--- src/rtl/sram_port_arbiter.sv ---
// Two-requester round-robin front end for a single-ported SRAM: one registered
// issue stage drives the SRAM, and a tag pipeline routes read data back to its issuer.
module sram_port_arbiter #(
  parameter int width         = 16,
  parameter int logDepth      = 9,
  parameter int logLineOffset = 3,
  parameter int readLatency   = 1
) (
  input  logic                              clk,
  input  logic                              reset_n,
  input  logic [1:0]                        reqValid,
  output logic [1:0]                        reqReady,
  input  logic [1:0]                        reqWrite,
  input  logic [2*logDepth-1:0]             reqAddr,
  input  logic [2*width-1:0]                reqData,
  input  logic [2*(1<<logLineOffset)-1:0]   reqMask,
  output logic [1:0]                        respValid,
  output logic [width-1:0]                  respData,
  output logic                              idle,
  output logic [width-1:0]                  sramWriteData,
  output logic [logDepth-1:0]               sramWriteAddr,
  output logic [(1<<logLineOffset)-1:0]     sramWriteEnable,
  output logic                              sramWriteConfirm,
  output logic [logDepth-1:0]               sramReadAddr,
  input  logic [width-1:0]                  sramReadData
);

  localparam int maskWidth = 1 << logLineOffset;

  typedef enum logic {PREFER0 = 1'b0, PREFER1 = 1'b1} rrState_t;
  rrState_t rrState, rrNext;

  logic [1:0]           grant;
  logic                 accept;
  logic                 grantId;
  logic                 selWrite;
  logic [logDepth-1:0]  selAddr;
  logic [width-1:0]     selData;
  logic [maskWidth-1:0] selMask;

  logic                 wrPending, wrPendingNext;
  logic [readLatency:0] tagValid, tagValidNext;
  logic [readLatency:0] tagId, tagIdNext;

  // Grant depends only on reqValid and the pointer, never on reqWrite.
  always_comb begin
    grant = '0;
    if (reqValid[0] && (!reqValid[1] || rrState == PREFER0)) begin
      grant[0] = 1'b1;
    end else if (reqValid[1]) begin
      grant[1] = 1'b1;
    end
    if (!reset_n) begin
      grant = '0;
    end
  end

  assign reqReady = grant;
  assign accept   = |grant;
  assign grantId  = grant[1];

  always_comb begin
    selWrite = reqWrite[0];
    selAddr  = reqAddr[0 +: logDepth];
    selData  = reqData[0 +: width];
    selMask  = reqMask[0 +: maskWidth];
    if (grantId) begin
      selWrite = reqWrite[1];
      selAddr  = reqAddr[logDepth +: logDepth];
      selData  = reqData[width +: width];
      selMask  = reqMask[maskWidth +: maskWidth];
    end
  end

  always_comb begin
    rrNext = rrState;
    if (accept) begin
      rrNext = grantId ? PREFER0 : PREFER1;
    end
    wrPendingNext = accept & selWrite;
    tagValidNext  = {tagValid[readLatency-1:0], accept & ~selWrite};
    tagIdNext     = {tagId[readLatency-1:0], grantId};
  end

  // idle is registered from the next-state values so it lines up with the pipeline contents.
  always_ff @(posedge clk) begin
    if (!reset_n) begin
      rrState   <= PREFER0;
      wrPending <= 1'b0;
      tagValid  <= '0;
      tagId     <= '0;
      idle      <= 1'b1;
      respValid <= '0;
      respData  <= '0;
    end else begin
      rrState   <= rrNext;
      wrPending <= wrPendingNext;
      tagValid  <= tagValidNext;
      tagId     <= tagIdNext;
      idle      <= ~(|tagValidNext) & ~wrPendingNext;
      respValid <= '0;
      if (tagValid[readLatency]) begin
        respValid[tagId[readLatency]] <= 1'b1;
        respData                      <= sramReadData;
      end
    end
  end

  always_ff @(posedge clk) begin
    if (!reset_n) begin
      sramWriteData    <= '0;
      sramWriteAddr    <= '0;
      sramWriteEnable  <= '0;
      sramWriteConfirm <= 1'b0;
      sramReadAddr     <= '0;
    end else begin
      sramWriteEnable  <= '0;
      sramWriteConfirm <= 1'b0;
      if (accept && selWrite) begin
        sramWriteData    <= selData;
        sramWriteAddr    <= selAddr;
        sramWriteEnable  <= selMask;
        sramWriteConfirm <= |selMask;
      end
      if (accept && !selWrite) begin
        sramReadAddr <= selAddr;
      end
    end
  end

endmodule

--- config.mk ---
export PLATFORM = ihp-sg13g2
export DESIGN_NAME = sram_port_arbiter
export DESIGN_NICKNAME = d
export VERILOG_FILES = /design/src/rtl/sram_port_arbiter.sv
export SDC_FILE = /design/constraint.sdc
export NUM_CORES = 1
export LEC_CHECK = 0
export BUFFER_PORTS_ARGS = -buffer_cell sg13g2_buf_1
export CAP_MARGIN = 20
export CELL_PAD_IN_SITES_DETAIL_PLACEMENT = 1
export CELL_PAD_IN_SITES_GLOBAL_PLACEMENT = 1
export CORE_ASPECT_RATIO = 1.75
export CORE_MARGIN = 20
export CORE_UTILIZATION = 37
export CTS_CLUSTER_DIAMETER = 30
export DETAILED_ROUTE_END_ITERATION = 10
export PLACE_DENSITY = 0.83
export RECOVER_POWER = 25
export SKIP_LAST_GASP = 1
export SLEW_MARGIN = 5
export SYNTH_ARGS = -nofsm -noshare
export SYNTH_HDL_FRONTEND = slang
export SYNTH_SLANG_ARGS = --single-unit
--- constraint.sdc ---
create_clock -name clk -period 1.4 [get_ports clk]
set_input_delay 0.21 -clock clk [delete_from_list [all_inputs] [get_ports clk]]
set_output_delay 0.21 -clock clk [all_outputs]
set_load 0.005 [all_outputs]
--- ihp-sg13g2_excerpts/config.mk ---
# From ihp-sg13g2/config.mk (excerpt)
# A value set with ?= is a default, which the design's own settings replace.
export DONT_USE_CELLS += \
sg13g2_lgcp_1 \
sg13g2_sighold \
sg13g2_slgcp_1 \
sg13g2_dfrbp_2
export IO_PLACER_V ?= Metal2
export IO_PLACER_H ?= Metal3
export CORE_MARGIN ?= 17.5
export PLACE_DENSITY ?= 0.65
export MIN_ROUTING_LAYER    ?= Metal2
export MAX_ROUTING_LAYER    ?= Metal5
--- ihp-sg13g2_excerpts/tech.lef ---
# From ihp-sg13g2/lef/sg13g2_tech.lef (excerpt)
LAYER Metal2
  TYPE ROUTING ;
  DIRECTION VERTICAL ;
  PITCH 0.48 ;
  WIDTH 0.20 ;
END Metal2
LAYER Metal3
  TYPE ROUTING ;
  DIRECTION HORIZONTAL ;
  PITCH 0.42 ;
  WIDTH 0.20 ;
END Metal3
LAYER Metal4
  TYPE ROUTING ;
  DIRECTION VERTICAL ;
  PITCH 0.48 ;
  WIDTH 0.20 ;
END Metal4
LAYER Metal5
  TYPE ROUTING ;
  DIRECTION HORIZONTAL ;
  PITCH 0.42 ;
  WIDTH 0.20 ;
END Metal5
# From ihp-sg13g2/lef/sg13g2_stdcell.lef (excerpt)
SITE CoreSite
  CLASS CORE ;
  SIZE 0.48 BY 3.78 ;
END CoreSite
--- ihp-sg13g2_excerpts/setRC.tcl ---
# From ihp-sg13g2/setRC.tcl (excerpt)
# Resistance in kohm and capacitance in pF, per um of wire. Final timing uses extracted values instead.
set_layer_rc -layer Metal2 -resistance 2.53519E-03 -capacitance 1.69121E-04
set_layer_rc -layer Metal3 -resistance 1.54329E-03 -capacitance 1.82832E-04
set_layer_rc -layer Metal4 -resistance 6.31424E-04 -capacitance 1.66454E-04
set_layer_rc -layer Metal5 -resistance 6.84051E-04 -capacitance 8.57431E-05
set_wire_rc -signal -resistance 2.07259E-03 -capacitance 1.73072E-04
set_wire_rc -clock -resistance 2.48603E-03 -capacitance 1.44812E-04
--- ihp-sg13g2_excerpts/cells.lib ---
/* An excerpt, not the whole library; the values are those that the flow read. It holds, for a
   selection of cell families, the type with the most total area after synthesis of run 1. Some
   cells of the worst setup path after synthesis of run 1 are included. Delay tables are given for
   some arcs of that path. Further tables are examples, with their first few index points only.
   Other cells, attributes and tables are omitted. */
/* ihp-sg13g2/lib/sg13g2_stdcell_typ_1p20V_25C.lib */
library (sg13g2_stdcell_typ_1p20V_25C) {
  delay_model : table_lookup;
  capacitive_load_unit (1,pf);
  leakage_power_unit : "1pW";
  time_unit : "1ns";
  voltage_unit : "1V";
  nom_temperature : 25;
  nom_voltage : 1.2;
  operating_conditions (sg13g2_stdcell_typ_1p20V_25C) {
    process : 1;
    temperature : 25;
    voltage : 1.2;
  }
  power_lut_template (POWER_7x7ds1) {
    variable_1 : input_transition_time;
    variable_2 : total_output_net_capacitance;
  }
  lu_table_template (TIMING_DELAY_7x7ds1) {
    variable_1 : input_net_transition;
    variable_2 : total_output_net_capacitance;
  }
  power_lut_template (passive_POWER_7x1ds1) {
    variable_1 : input_transition_time;
  }
  cell (sg13g2_a21oi_1) {
    area : 9.072;
    cell_leakage_power : 114.477;
    pin (Y) {
      direction : "output";
      function : "!((A1*A2)+B1)";
      max_capacitance : 0.3;
    }
    pin (A1) {
      direction : "input";
      capacitance : 0.00301392;
    }
    pin (A2) {
      direction : "input";
      capacitance : 0.00304949;
    }
    pin (B1) {
      direction : "input";
      capacitance : 0.00287829;
    }
  }
  cell (sg13g2_and3_1) {
    area : 12.7008;
    cell_leakage_power : 146.662;
    pin (X) {
      direction : "output";
      function : "(A*B*C)";
      max_capacitance : 0.3;
    }
    pin (A) {
      direction : "input";
      capacitance : 0.00253572;
    }
    pin (B) {
      direction : "input";
      capacitance : 0.00251441;
    }
    pin (C) {
      direction : "input";
      capacitance : 0.00252248;
    }
  }
  cell (sg13g2_buf_8) {
    area : 23.5872;
    pin (X) {
      direction : "output";
      function : "A";
      max_capacitance : 2.4;
      timing () {
        related_pin : "A";
        timing_sense : positive_unate;
        timing_type : combinational;
        cell_rise (TIMING_DELAY_7x7ds1) {
          index_1 ("0.0186, 0.0966, 0.174, 0.3294, 0.6408, 1.263, 2.5074");
          index_2 ("0.001, 0.1872, 0.312, 0.5184, 0.864, 1.44, 2.4");
          values ( \
            "0.0558704, 0.128711, 0.172578, 0.244419, 0.365035, 0.565099, 0.898737", \
            "0.0936785, 0.167695, 0.211413, 0.283443, 0.403843, 0.604508, 0.938082", \
            "0.118276, 0.194256, 0.23788, 0.309986, 0.430223, 0.630608, 0.964049", \
            "0.153844, 0.234287, 0.277558, 0.348997, 0.468887, 0.668695, 1.00243", \
            "0.202884, 0.292883, 0.335451, 0.406911, 0.526009, 0.725633, 1.05896", \
            "0.269509, 0.377137, 0.419155, 0.489546, 0.608051, 0.806617, 1.13888", \
            "0.359444, 0.487487, 0.536873, 0.606497, 0.725066, 0.923544, 1.25452" \
          );
        }
      }
    }
    pin (A) {
      direction : "input";
      capacitance : 0.00856578;
    }
  }
  cell (sg13g2_dfrbpq_1) {
    area : 48.9888;
    cell_leakage_power : 510.516;
    pin (Q) {
      direction : "output";
      function : "IQ";
      max_capacitance : 0.3;
    }
    pin (CLK) {
      direction : "input";
      capacitance : 0.00276968;
      internal_power () {
        rise_power (passive_POWER_7x1ds1) {
          index_1 ("0.0186, 0.0966, 0.174");
          values ( \
            "0.0110468, 0.0106605, 0.0106869" \
          );
        }
      }
    }
    pin (D) {
      direction : "input";
      capacitance : 0.00141962;
    }
    pin (RESET_B) {
      direction : "input";
      capacitance : 0.00508666;
    }
    ff (IQ,IQN) {
      clear : "RESET_B'";
      clocked_on : "CLK";
      next_state : "D";
    }
  }
  cell (sg13g2_inv_4) {
    area : 10.8864;
    pin (Y) {
      direction : "output";
      function : "!(A)";
      max_capacitance : 1.2;
      timing () {
        related_pin : "A";
        timing_sense : negative_unate;
        timing_type : combinational;
        cell_rise (TIMING_DELAY_7x7ds1) {
          index_1 ("0.0186, 0.0966, 0.174, 0.3294, 0.6408, 1.263, 2.5074");
          index_2 ("0.001, 0.0936, 0.156, 0.2592, 0.432, 0.72, 1.2");
          values ( \
            "0.01671, 0.0844096, 0.127816, 0.19952, 0.319393, 0.519524, 0.852236", \
            "0.031066, 0.126824, 0.17191, 0.243966, 0.363921, 0.563875, 0.897199", \
            "0.0379709, 0.16034, 0.210845, 0.285806, 0.406411, 0.6062, 0.939507", \
            "0.0459545, 0.212193, 0.275806, 0.363018, 0.491678, 0.694287, 1.02737", \
            "0.0547583, 0.287164, 0.373185, 0.487323, 0.642389, 0.864387, 1.20605", \
            "0.0626853, 0.384039, 0.507319, 0.662527, 0.868879, 1.14411, 1.53181", \
            "0.0663318, 0.503964, 0.678712, 0.903827, 1.19042, 1.56368, 2.05668" \
          );
        }
      }
    }
    pin (A) {
      direction : "input";
      capacitance : 0.0112211;
    }
  }
  cell (sg13g2_nand2_1) {
    area : 7.2576;
    cell_leakage_power : 81.2456;
    pin (Y) {
      direction : "output";
      function : "!(A*B)";
      max_capacitance : 0.3;
      internal_power () {
        related_pin : "B";
        rise_power (POWER_7x7ds1) {
          index_1 ("0.0186, 0.0966");
          index_2 ("0.001, 0.0234, 0.039");
          values ( \
            "0.00191815, 0.00206323, 0.00203896", \
            "0.00176814, 0.00192937, 0.00193448" \
          );
        }
      }
    }
    pin (A) {
      direction : "input";
      capacitance : 0.00288593;
    }
    pin (B) {
      direction : "input";
      capacitance : 0.00297812;
    }
  }
  cell (sg13g2_nand2_2) {
    area : 10.8864;
    pin (Y) {
      direction : "output";
      function : "!(A*B)";
      max_capacitance : 0.6;
      timing () {
        related_pin : "B";
        timing_sense : negative_unate;
        timing_type : combinational;
        cell_fall (TIMING_DELAY_7x7ds1) {
          index_1 ("0.0186, 0.0966, 0.174, 0.3294, 0.6408, 1.263, 2.5074");
          index_2 ("0.001, 0.0468, 0.078, 0.1296, 0.216, 0.36, 0.6");
          values ( \
            "0.0335398, 0.133185, 0.199677, 0.309473, 0.493418, 0.799786, 1.31017", \
            "0.0573555, 0.170153, 0.237361, 0.347459, 0.53152, 0.838136, 1.34871", \
            "0.0707263, 0.201703, 0.271956, 0.383336, 0.567648, 0.874229, 1.38559", \
            "0.0874377, 0.253501, 0.332187, 0.450887, 0.638709, 0.946017, 1.45676", \
            "0.109149, 0.33448, 0.431088, 0.567201, 0.771483, 1.08904, 1.60204", \
            "0.141235, 0.454795, 0.580609, 0.752435, 0.993675, 1.34648, 1.8855", \
            "0.190172, 0.620193, 0.797667, 1.02807, 1.33693, 1.76615, 2.37824" \
          );
        }
      }
    }
    pin (A) {
      direction : "input";
      capacitance : 0.00559162;
    }
    pin (B) {
      direction : "input";
      capacitance : 0.00571313;
    }
  }
}
# Word-level counts from Yosys, hierarchy flattened
# Cells that the tools add are included.
word_totals:
  reg_bits: 67
  latch_bits: 0
  ram_bits: 0
  romBits: 0
  in_bits: 88
  out_inout_bits: 64
  wordCells: 43
  memories: 0
op_classes:
  n_addsub: 0
  mul: 0
  n_div: 0
  n_lt_le_gt_ge: 2
  n_eq_ne: 0
  n_shift: 0
  muxes: 11
  n_bitwise: 7
  reduce_logical: 12
ops:
  columns: ["cell", "n"]
  rows:
  - ["$mux 16", 1]
  - ["$mux 9", 1]
  - ["$mux 8", 1]
  - ["$reduce_or 8->1", 1]
  - ["$mux 1", 6]
  - ["$logic_and 1x1->1", 4]
  - ["$not 1->1", 4]
  - ["$reduce_and 2->1", 2]
  - ["$reduce_or 2->1", 2]
  - ["$and 1x1->1", 3]
  - ["$logic_not 1->1", 2]
  - ["$lt 1x2->1 const B", 1]
  - ["$mux 2", 1]
  - ["$demux 1 s1", 1]
  - ["$ge 1x1->1 const B", 1]
  - ["$logic_or 1x1->1", 1]

# Depth between registers and ports, before layout
# Gate-level depths: netlist of run 1.
logic_depth:
  ltp_word: 11
  ltp_mapped: 8
  mapped_depth_nobuf: 5

# Worst setup path after synthesis of run 1
# No wires, ideal clock.
synth_path:
  kind: "input-to-reg"
  from: "in reset_n"
  to: "reg sramWriteData[10]"
  setup_time_ns: 0.138
  t_arrival_ns: 0.851
  required_ns: 1.262
  slack_ns: 0.411
  stages: 8
  path_buffers: 3
  path_cell_list: "buf_8 and2_1 buf_8 nand2_2 inv_4 buf_8 nand2_1 a221oi_1"
synth_via:
  elab_chain_len: 3
  word_cells_on_any_way: 5
  cone_classes: "mux (3); reduce/logical (2)"
synth_lines:
  columns: ["element", "line", "rtl"]
  rows:
  - ["start: declaration", "10", "input logic reset_n,"]
  - ["$mux 2", "53", "if (!reset_n) begin"]
  - ["$reduce_or 2->1 / $mux 1 (equally long branches)", "59, 67", null]
  - ["$logic_and 1x1->1", "119", "if (accept && selWrite) begin"]
  - ["end signal: assignment", "120", "sramWriteData <= selData;"]
  - ["end: declaration", "20", "output logic [width-1:0] sramWriteData,"]
# Parallel ways exist; a longest one is shown, timed or not.
# A chain may end at the register's enable or synchronous reset.

# Worst setup path after layout of run 1
layout_path:
  from: "reg rrState"
  to: "out reqReady[1]"
layout_via:
  elab_chain_len: 5
layout_lines:
  columns: ["element", "line", "rtl"]
  rows:
  - ["start: declaration", "31", "rrState_t rrState, rrNext;"]
  - ["start signal: assignment", "96", "rrState <= rrNext;"]
  - ["$not 1->1", "48", "if (reqValid[0] && (!reqValid[1] || rrState == PREFER0)) begin"]
  - ["$logic_or 1x1->1", "48", null]
  - ["$logic_and 1x1->1", "48", null]
  - ["$mux 1", "48", null]
  - ["$mux 2", "53", null]
  - ["end: declaration", "12", "output logic [1:0] reqReady,"]
# Every way passes these cells.

# Cells and area after synthesis of run 1, for the excerpt's cell types
synth_cell_usage:
  columns: ["lib_cell", "n", "total_area_um2"]
  rows:
  - ["dfrbpq_1", 67, 3282.2]
  - ["nand2_1", 66, 479.0]
  - ["a21oi_1", 49, 444.5]
  - ["and3_1", 18, 228.6]
  - ["buf_8", 3, 70.8]
  - ["inv_4", 1, 10.9]
  - ["nand2_2", 1, 10.9]
  - ["types not in the excerpt (18)", 138, 1271.8]
  - ["all cells", 343, 5798.7]

# Slew, load and delay along the worst setup path after synthesis of run 1
# No wires, ideal clock.
synth_launch:
  kind: "input-to-reg"
  input_arrival_ns: 0.2100
synth_path_arcs:
  columns: ["lib_cell", "arc", "edges", "input_transition_ns", "load_pF", "arc_delay_ns"]
  rows:
  - ["buf_8", "A->X", "rise->rise", 0.0000, 0.0216, 0.0549]
  - ["and2_1", "B->X", "rise->rise", 0.0235, 0.0087, 0.0965]
  - ["buf_8", "A->X", "rise->rise", 0.0486, 0.0272, 0.0807]
  - ["nand2_2", "B->Y", "rise->fall", 0.0283, 0.0337, 0.1089]
  - ["inv_4", "A->Y", "fall->rise", 0.1116, 0.0311, 0.0652]
  - ["buf_8", "A->X", "rise->rise", 0.0539, 0.0310, 0.0848]
  - ["nand2_1", "B->Y", "rise->fall", 0.0304, 0.0029, 0.0470]
  - ["a221oi_1", "B1->Y", "fall->rise", 0.0302, 0.0014, 0.1031]
synth_path_end:
  t_arrival_ns: 0.8511
  required_ns: 1.2618
  slack_ns: 0.4107

==> results of run 1 <==
-- cells in the final DEF (no fill, tap or decap), drive strengths merged --
cell type,count
nor4,4
a22oi,2
nor3,22
and3,18
nor2b,13
nand2b,12
nand3,1
tiehi,67
inv,41
buf,215
nor2,1
and2,7
o21ai,1
a21oi,49
a221oi,17
or3,6
nand3b,2
nand2,67
dfrbpq,67
-- where the power goes --
group / switching (mW) / internal, mW / total, mW
logic: 0.246 / 0.185 / 0.431
registers: 0.0364 / 2.74 / 2.78
clock network: 0.700 / 1.73 / 2.43
-- flip-flops by register name (all words and copies together) (netlist names), 2 cells and up --
register / flops
respData: 16
sramWriteData: 16
sramReadAddr: 9
sramWriteAddr: 9
sramWriteEnable: 8
respValid: 2
tagId: 2
tagValid: 2
-- metrics by stage --
| stage | instances | hold slack [ps] | setup TNS [ps] | worst slack [ps] |
|---|---|---|---|---|
| 3_5_place_dp | 579 | 247.0 | 0 | 68.27 |
| 5_1_grt | 612 | 64.17 | -2.431 | -2.431 |
| 3_3_place_gp | 579 | 232.0 | 0 | 163.3 |
| 2_1_floorplan | 409 | 228.1 | 0 | 410.7 |
| 6_report | 612 | 88.46 | 0 | 108.4 |
| 4_1_cts | 609 | 68.52 | 0 | 34.88 |
-- path summary, 6_finish.rpt --
kind | from | cells after the start | endpoint | slack [ps]
min reg2reg | tagId[1] | 1 | respValid[0] | 250
min | sramReadData[15] | 3 | respData[15] | 90
max | rrState | 5 | reqReady[1] | 110
max reg2reg | rrState | 6 | sramWriteData[6] | 210
-- what timing repair did --
action,CTS,global route
endpoints found under the hold margin,0,0
setup buffers,0,3
endpoints found under the setup margin,0,1
-- layer usage --
layer	wire length (µm)	up-vias	global-route usage	part of all wire
Metal5	0	-	0	0
Metal4	336	0	0	0.021
Metal3	5964	65	0.1028	0.37
Metal2	9690	1436	0.2390	0.61
Metal1	-	1684	-	-
-- cell families (layout without fill, tap and decap cells) --
group,after synthesis,in the layout,share of synthesized area
AOI/OAI and AO/OA,69,69,0.1245
and+or+nand+nor,153,153,0.2372
other,1,67,0.001252
DFF,67,67,0.5660
buffers and inverters,53,256,0.07103
-- worst max-delay path, stage by stage (launching register included) --
cell and delay, ps:
dfrbpq_1 200, nand2b_2 150, nand2_2 130, inv_4 70, buf_1 130, buf_1 100
-- cell type report --
class                           count  area (µm²)
Multi-Input combinational cell    222        2097
Timing Repair Buffer              198        1450
Clock buffer                       17       749.3
Clock inverter                     13       70.76
Tie cell                           67       486.3
Inverter                           28       157.9
Sequential cell                    67        3282
Fill cell                        1115        6998
==> reports/results.tsv, run 1 <==
stage	metric	value	unit
synth	Mean Syn Cell Area	16.91	µm²
floorplanning	core footprint	15290	µm²
clock_tree	clk root buf	buf_8	
synth	Gate Count Post-Synth	343	
worst_hold_path	worst hold-check path type	input port to flip-flop	
timing	fin. max-slew vios	0	
grt	pin count of the biggest net entering global routing	17	
synth	synthesized area	5799	µm²
floorplanning	Die X	134.6	µm
setup_path	CP required	1190	ps
synth	Synth top area share	0.5660	
floorplanning	Tap Count	0	
flow_run	MaxCap Viol Count	0	
synth	Synth Register Bits	67	
timing	Hold Vio Cnt, Final	0	
timing	max-fanout violation count	1	
setup_path	Critical Path Fanout Max	8	
cells_and_area	Nets	689	
clock_tree	post-CTS resize count	0	
detailed_routing	Vias/cell	5.204	
placement	Port Buffers	151	
placement	hpwl dp	13510	µm
clock_tree	Num CTS Buffers	17	
clock_tree	Max clock buf depth	2	
synth	area leader, netlist	dfrbpq_1	
clock_tree	Worst-Skew Late Latency	290	ps
pwr	worst vdd ir	0.006649	V
timing	slew margin rel.	0.9216	
grt	first-pass GRT wire length	23750	µm
floorplanning	Ports	152	
pwr	post-layout power	5.641	mW
setup_path	crit end category	output pin	
placement	dpl cell area	7455	µm²
grt	GRT Total Usage	0.08139	
detailed_routing	average routed wire per standard cell	26.13	µm
floorplanning	FP Rows	43	
pwr	P_leak	412.7	nW
detailed_routing	Antenna Nets Post-Route	0	
synth	post-synth cell types	25	
floorplanning	starting density of the core	0.3792	
timing	Final Cycle Share	0.9226	
timing	pin slew with the least headroom to its limit	196.5	ps
timing	Layout Skew	1.750	ps
detailed_routing	Detailed Route WL	15990	µm
detailed_routing	Starting DRT DRC Count	223	
synth	most frequent cells after synthesis	67 x dfrbpq_1, 66 x nand2_1, 49 x a21oi_1, 27 x inv_1, 22 x nor3_1	
clock_tree	CTS tree	done	
synth	ys flop type	dfrbpq_1	
clock_tree	Clk pin slew, worst setup/hold paths	30	ps
clock_tree	CTS H-tree depth	4	
cells_and_area	area added between synthesis and finish	43.02	%
detailed_routing	drt pass-1 iters	4	
setup_path	WS Path Type	flip-flop to output pin	
grt	gr ovfl total	0	
outcome	status	finished with violations	
outcome	failing checks	max-fanout violations	
clock_tree	hold buffers post-CTS	0	
setup_path	Arrival @ worst endpoint	1080	ps
synth	cell with the most instances after synthesis	dfrbpq_1	
grt	initial antenna violation count	0	
synth	Synth warnings	1	
cells_and_area	Final Cell Area	8294	µm²
detailed_routing	Vias	3185	
cells_and_area	final core utilization	0.5424	
timing	Max Fclk	774.2	MHz
cells_and_area	ant diodes	0	
placement	RePlAce Congestion	0.5770	
timing	# setup viols final	0	
timing	min cycle time layout	1292	ps
cells_and_area	share of layout cells above drive strength 1	0.03922	
synth	sequential fraction of the synthesis area	0.5660	
synth	Synth area leaders	dfrbpq_1 57%, nand2_1 8.3%, a21oi_1 7.7%, a221oi_1 4.3%, and3_1 3.9%	
clock_tree	CTS Sinks	67	
pwr	PD cells	680.2	nW/µm²
grt	vias in the first global route	3268	
detailed_routing	drt drc	0	
setup_path	CP startpoint kind	flip-flop	
floorplanning	Die H	205.6	µm
floorplanning	Die Footprint	27680	µm²
No activity file was read; power rests on OpenSTA's default activity.
==> run 2: changes to the inputs <==
--- a/config.mk
+++ b/config.mk
@@ -11,10 +11,12 @@
 export CELL_PAD_IN_SITES_GLOBAL_PLACEMENT = 1
 export CORE_ASPECT_RATIO = 1.75
 export CORE_MARGIN = 20
-export CORE_UTILIZATION = 37
+export CORE_UTILIZATION = 34
 export CTS_CLUSTER_DIAMETER = 30
+export CTS_CLUSTER_SIZE = 8
 export DETAILED_ROUTE_END_ITERATION = 10
-export PLACE_DENSITY = 0.83
+export GPL_TIMING_DRIVEN = 0
+export PLACE_DENSITY = 0.8
 export RECOVER_POWER = 25
 export SKIP_LAST_GASP = 1
 export SLEW_MARGIN = 5
==> constraint.sdc (replaced) <==
create_clock -name clk -period 1.1 [get_ports clk]
set_input_delay 0.165 -clock clk [delete_from_list [all_inputs] [get_ports clk]]
set_output_delay 0.165 -clock clk [all_outputs]
set_load 0.005 [all_outputs]
==> reports/results.tsv, run 2 (synthesis results as in run 1) <==
stage	metric	value	unit
outcome	status	finished with violations	
outcome	failing checks	max-fanout violations, negative setup slack	
timing	Max Fclk	902.5	MHz
setup_path	Buf/Inv on CP	4	
cells_and_area	Final Cell Area	8981	µm²
grt	initial antenna violation count	0	
floorplanning	Ports	152	
timing	min cycle time layout	1108	ps
setup_path	R2R setup slack	20	ps
cells_and_area	Nets	704	
detailed_routing	Starting DRT DRC Count	172	
grt	GR Util Metal2	0.2391	
floorplanning	starting density of the core	0.3543	
detailed_routing	drt pass-1 iters	4	
setup_path	crit end category	output pin	
clock_tree	Max clock buf depth	2	
grt	GRT Max-Usage Layer	Metal2	
pwr	PD cells	824.3	nW/µm²
floorplanning	Tap Count	0	
detailed_routing	average routed wire per standard cell	29.22	µm
detailed_routing	Vias	3300	
floorplanning	Die H	212.8	µm
pwr	P_leak	450.9	nW
detailed_routing	Antenna Nets Post-Route	0	
worst_hold_path	worst hold-check path type	input port to flip-flop	
timing	worst hold slack	41.85	ps
setup_path	FF-to-FF path depth	8	
setup_path	CP required	940	ps
timing	slew margin rel.	0.9191	
cells_and_area	most common cell after layout, fill and taps aside	buf_1	
setup_path	Arrival @ worst endpoint	940	ps
floorplanning	core footprint	16370	µm²
setup_path	Critical Path Fanout Max	4	
floorplanning	FP Rows	44	
grt	pin count of the biggest net entering global routing	17	
clock_tree	CTS tree	done	
setup_path	CP startpoint kind	flip-flop	
grt	gr ovfl total	0	
grt	Metal4 Use GR	0.005701	
clock_tree	CTS H-tree depth	4	
setup_path	Critical R2R Capture	sramReadAddr[5]	
clock_tree	clk root buf	buf_8	
timing	PnR worst setup slack	-8.003	ps
setup_path	CP peak stage delay	190	ps
cells_and_area	Final Non-Filler Cells	627	
grt	first-pass GRT wire length	26300	µm
setup_path	Worst path top cell family by delay	buffers and inverters	
worst_hold_path	Hold Path Sink	sramReadAddr[8]	
cells_and_area	share of layout cells above drive strength 1	0.1148	
timing	Setup TNS	-8.003	ps
clock_tree	Num CTS Buffers	17	
floorplanning	Die Footprint	29510	µm²
placement	dpl cell area	7555	µm²
placement	RePlAce Congestion	0.5888	
cells_and_area	area added between synthesis and finish	54.88	%
timing	unrepaired setup endpoints after global routing	true	
pwr	worst vdd ir	0.007587	V
placement	placed cells	585	
detailed_routing	Vias/cell	5.263	
placement	hpwl dp	14630	µm
timing	# setup viols final	1	
setup_path	most used cell, CP	buf_8	
timing	Final Cycle Share	1.007	
floorplanning	Die X	138.7	µm
timing	pin slew with the least headroom to its limit	202.9	ps
worst_hold_path	hold path depth	2	
grt	Metal3 Usage GRT	0.1122	
detailed_routing	Detailed Route WL	18320	µm
worst_hold_path	hold path startpoint	reset_n	
grt	GRT Total Usage	0.08490	
setup_path	crit path cell chain	nand2b_2, nand2_2, buf_8, inv_8, buf_8, buf_8	
grt	vias in the first global route	3387	
timing	fin. max-slew vios	0	
clock_tree	CTS Sinks	67	
setup_path	CP max-delay cell	dfrbpq_2	
cells_and_area	highest-count cells in the layout ignoring fill and taps	173 x buf_1, 67 x tiehi, 66 x dfrbpq_1	
setup_path	Crit Reg-Reg Startpoint	rrState	
setup_path	WS Path Type	flip-flop to output pin	
timing	Hold Vio Cnt, Final	0	
timing	max-fanout violation count	1	
timing	Layout Skew	3.165	ps
clock_tree	Clk pin slew, worst setup/hold paths	30	ps
clock_tree	Worst-Skew Late Latency	300	ps
detailed_routing	drt drc	0	
cells_and_area	filler instances	1163	
flow_run	MaxCap Viol Count	0	
cells_and_area	ant diodes	0	
placement	Port Buffers	150	
cells_and_area	Top Registers	respData x16, sramWriteData x16	
## run 2: what timing repair did
item / 4_1_cts / 5_1_grt
resized for setup: 38 / 44
hold buffers: 0 / 0
setup endpoints to repair: 52 / 51
pin swaps: 2 / 16
setup buffers: 6 / 6
## run 2: worst reg2reg max path, delay by kind of cell (launching register included)
kind,cells,stage delay (ps)
flip-flops,1,190
AND/OR/NAND/NOR,3,350
buffers and inverters,4,350
AO/OA/AOI/OAI,1,90
## run 2: layout make-up
| cell class | instances | area [µm²] | area share |
|---|---|---|---|
| clock buffer | 17 | 749.3 | 0.08343 |
| tie | 67 | 486.3 | 0.05414 |
| clock inverter | 13 | 70.76 | 0.007879 |
| inverter | 28 | 166.9 | 0.01859 |
| buffer | 25 | 370.1 | 0.04121 |
| timing repair buffer | 188 | 1698 | 0.1891 |
| sequential | 67 | 3284 | 0.3657 |
| multi-input combinational | 222 | 2156 | 0.2400 |
## run 2: power by group
group          internal, mW  total [mW]  switching (mW)
logic                 0.371       0.743           0.372
registers              3.49        3.53          0.0433
clock network          2.21        3.13           0.921
total                  6.07        7.40            1.34
## run 2: how the worst max path moves through the flow
stage,startpoint,endpoint,slack (ps),cells past startpoint
floorplan,rrState,sramReadAddr[2],130,6
global placement,reqValid[1],sramWriteData[0],-190,7
detailed placement,reqValid[1],sramWriteData[15],-630,11
CTS,rrState,reqReady[1],-50,6
global route,rrState,sramWriteData[0],-90,7
finish,rrState,reqReady[1],-8,6
## run 2: per-layer routing
layer	part of all wire	wire [µm]	vias up
Metal1	-	-	1716
Metal2	0.59	10770	1505
Metal3	0.38	6939	75
Metal4	0.033	612	4
Metal5	0.000055	1	-
## run 2: through the flow
stage	utilization	setup slack, ps	total power, mW
6_report	0.5488	-8.003	7.403
3_3_place_gp	0.4501	-188.7	4.082
4_1_cts	0.5254	-49.58	7.346
3_5_place_dp	0.4616	-632.9	4.136
5_1_grt	0.5488	-88.08	7.646
2_1_floorplan	-	129.9	3.837
==> run 3: changes to the inputs <==
--- a/config.mk
+++ b/config.mk
@@ -5,7 +5,7 @@
 export SDC_FILE = /design/constraint.sdc
 export NUM_CORES = 1
 export LEC_CHECK = 0
-export BUFFER_PORTS_ARGS = -buffer_cell sg13g2_buf_1
+export BUFFER_PORTS_ARGS = -buffer_cell sg13g2_buf_2
 export CAP_MARGIN = 20
 export CELL_PAD_IN_SITES_DETAIL_PLACEMENT = 1
 export CELL_PAD_IN_SITES_GLOBAL_PLACEMENT = 1
@@ -18,6 +18,7 @@
 export GPL_TIMING_DRIVEN = 0
 export PLACE_DENSITY = 0.8
 export RECOVER_POWER = 25
+export REMOVE_ABC_BUFFERS = 1
 export SKIP_LAST_GASP = 1
 export SLEW_MARGIN = 5
 export SYNTH_ARGS = -nofsm -noshare
==> reports/results.tsv, run 3 (synthesis results as in run 1) <==
stage	metric	value	unit
outcome	status	finished with violations	
outcome	failing checks	max-fanout violations, negative setup slack	
setup_path	Critical Path Fanout Max	3	
floorplanning	Ports	152	
pwr	P_leak	448.7	nW
setup_path	CP required	940	ps
detailed_routing	Antenna Nets Post-Route	0	
floorplanning	starting density of the core	0.3543	
worst_hold_path	hold path startpoint	sramReadData[15]	
flow_run	MaxCap Viol Count	0	
timing	slew margin rel.	0.9000	
placement	hpwl dp	14110	µm
detailed_routing	drt drc	0	
cells_and_area	share of layout cells above drive strength 1	0.3629	
grt	GRT Total Usage	0.08626	
timing	Setup TNS	-2257	ps
timing	fin. max-slew vios	0	
timing	# setup viols final	35	
grt	vias in the first global route	3434	
grt	pin count of the biggest net entering global routing	17	
setup_path	Crit Reg-Reg Startpoint	rrState	
clock_tree	clk root buf	buf_8	
clock_tree	Max clock buf depth	2	
cells_and_area	area added between synthesis and finish	59.29	%
detailed_routing	Starting DRT DRC Count	146	
timing	PnR worst setup slack	-129.3	ps
pwr	internal power	6.115	mW
pwr	Switching Share	0.1800	
detailed_routing	Vias/cell	5.244	
pwr	part of the power in registers	0.473	
cells_and_area	Top Registers	respData x16, sramWriteData x16	
floorplanning	Die Footprint	29510	µm²
clock_tree	CTS H-tree depth	4	
setup_path	WS Path Type	flip-flop to output pin	
cells_and_area	ant diodes	0	
floorplanning	Die H	212.8	µm
worst_hold_path	worst hold-check path type	input port to flip-flop	
detailed_routing	Detailed Route WL	18370	µm
floorplanning	core footprint	16370	µm²
placement	RePlAce Congestion	0.5719	
setup_path	crit end category	output pin	
timing	unrepaired setup endpoints after global routing	true	
detailed_routing	Vias	3309	
detailed_routing	average routed wire per standard cell	29.12	µm
pwr	Psw	1.343	mW
timing	pin slew with the least headroom to its limit	250.9	ps
clock_tree	CTS tree	done	
placement	Port Buffers	151	
clock_tree	Clk pin slew, worst setup/hold paths	30	ps
clock_tree	hold buffers post-CTS	0	
timing	Layout Skew	4.945	ps
floorplanning	FP Rows	44	
floorplanning	Die X	138.7	µm
cells_and_area	final core utilization	0.5644	
setup_path	CP startpoint kind	flip-flop	
timing	min cycle time layout	1229	ps
setup_path	CP max-delay cell	dfrbpq_2	
cells_and_area	Nets	708	
pwr	worst vdd ir	0.01045	V
clock_tree	CTS Sinks	67	
floorplanning	Tap Count	0	
pwr	Clock Power Share	0.420	
grt	initial antenna violation count	0	
setup_path	CP peak stage delay	180	ps
detailed_routing	drt pass-1 iters	4	
timing	Final Cycle Share	1.118	
cells_and_area	highest-count cells in the layout ignoring fill and taps	162 x buf_2, 67 x tiehi, 66 x dfrbpq_1	
placement	Place WS	-821.3	ps
pwr	Comb power frac	0.107	
timing	max-fanout violation count	1	
setup_path	CP startpoint	rrState	
setup_path	crit path cell chain	nand2b_2, buf_2, buf_8, nand2_2, buf_8, inv_8, buf_8, buf_8	
pwr	PD cells	807.4	nW/µm²
clock_tree	Worst-Skew Late Latency	290	ps
cells_and_area	most common cell after layout, fill and taps aside	buf_2	
timing	Hold Vio Cnt, Final	0	
clock_tree	Num CTS Buffers	17	
setup_path	Arrival @ worst endpoint	1060	ps
grt	gr ovfl total	0	
grt	first-pass GRT wire length	26960	µm
setup_path	most used cell, CP	buf_8	
timing	Max Fclk	813.5	MHz
[run 3: changes by cell type in the layout (fill, tap and decap cells not counted), sizes merged]
cell,change
buf,+4
[run 3: final timing paths]
| kind | end | slack, ps | cells past startpoint |
|---|---|---|---|
| hold reg to reg | respValid[0] | 250 | 1 |
| setup reg to reg | sramWriteData[14] | -130 | 9 |
| setup / recovery | reqReady[1] | -130 | 8 |
| hold / removal | respData[15] | 40 | 3 |
[run 3: power by group through the flow]
stage          Clock, mW  Sequential (mW)  Combinational (mW)
2_1_floorplan          0             3.56               0.254
3_5_place_dp           0             3.56               0.612
6_report            3.13             3.53               0.796
5_1_grt             3.29             3.54               0.876
3_3_place_gp           0             3.56               0.566
4_1_cts             3.17             3.53               0.743
[run 3: repair_timing]
item | CTS | global route
setup endpoints to repair | 54 | 47
pin swaps | 15 | 13
setup buffers | 19 | 11
gates resized for setup | 79 | 27
gates cloned | 0 | 0
[run 3: area by class of cell]
class                           instances  area [µm²]
Timing Repair Buffer                  217        2283
Clock buffer                           17       749.3
Inverter                               28       165.1
Tie cell                               67       486.3
Sequential cell                        67        3284
Multi-Input combinational cell        222        2199
Fill cell                            1123        7129
Clock inverter                         13       70.76
[run 3: per-stage QoR]
step / hold slack, ps / area (µm²) / instances / power [mW]
final: 43.24 / 9237 / 631 / 7.458
after global routing: 24.35 / 9237 / 631 / 7.703
after CTS: 27.28 / 9030 / 621 / 7.444
after detailed placement: 240.8 / 7669 / 573 / 4.170
after global placement: 233.8 / 7394 / 535 / 4.124
after floorplan: 228.1 / 6024 / 384 / 3.810
[run 3: metal layers]
layer	routed length (µm)	global-route usage	up-vias
Metal5	0	0	-
Metal4	604	0.003959	0
Metal3	6992	0.1144	79
Metal2	10780	0.2443	1512
Metal1	-	-	1718
[run 3: worst max-delay path: cells and delay by family, from the launching register on]
kind                   cells  cell delay [ps]
buffers and inverters      6              430
AND/OR/NAND/NOR            2              170
flip-flops                 1              180
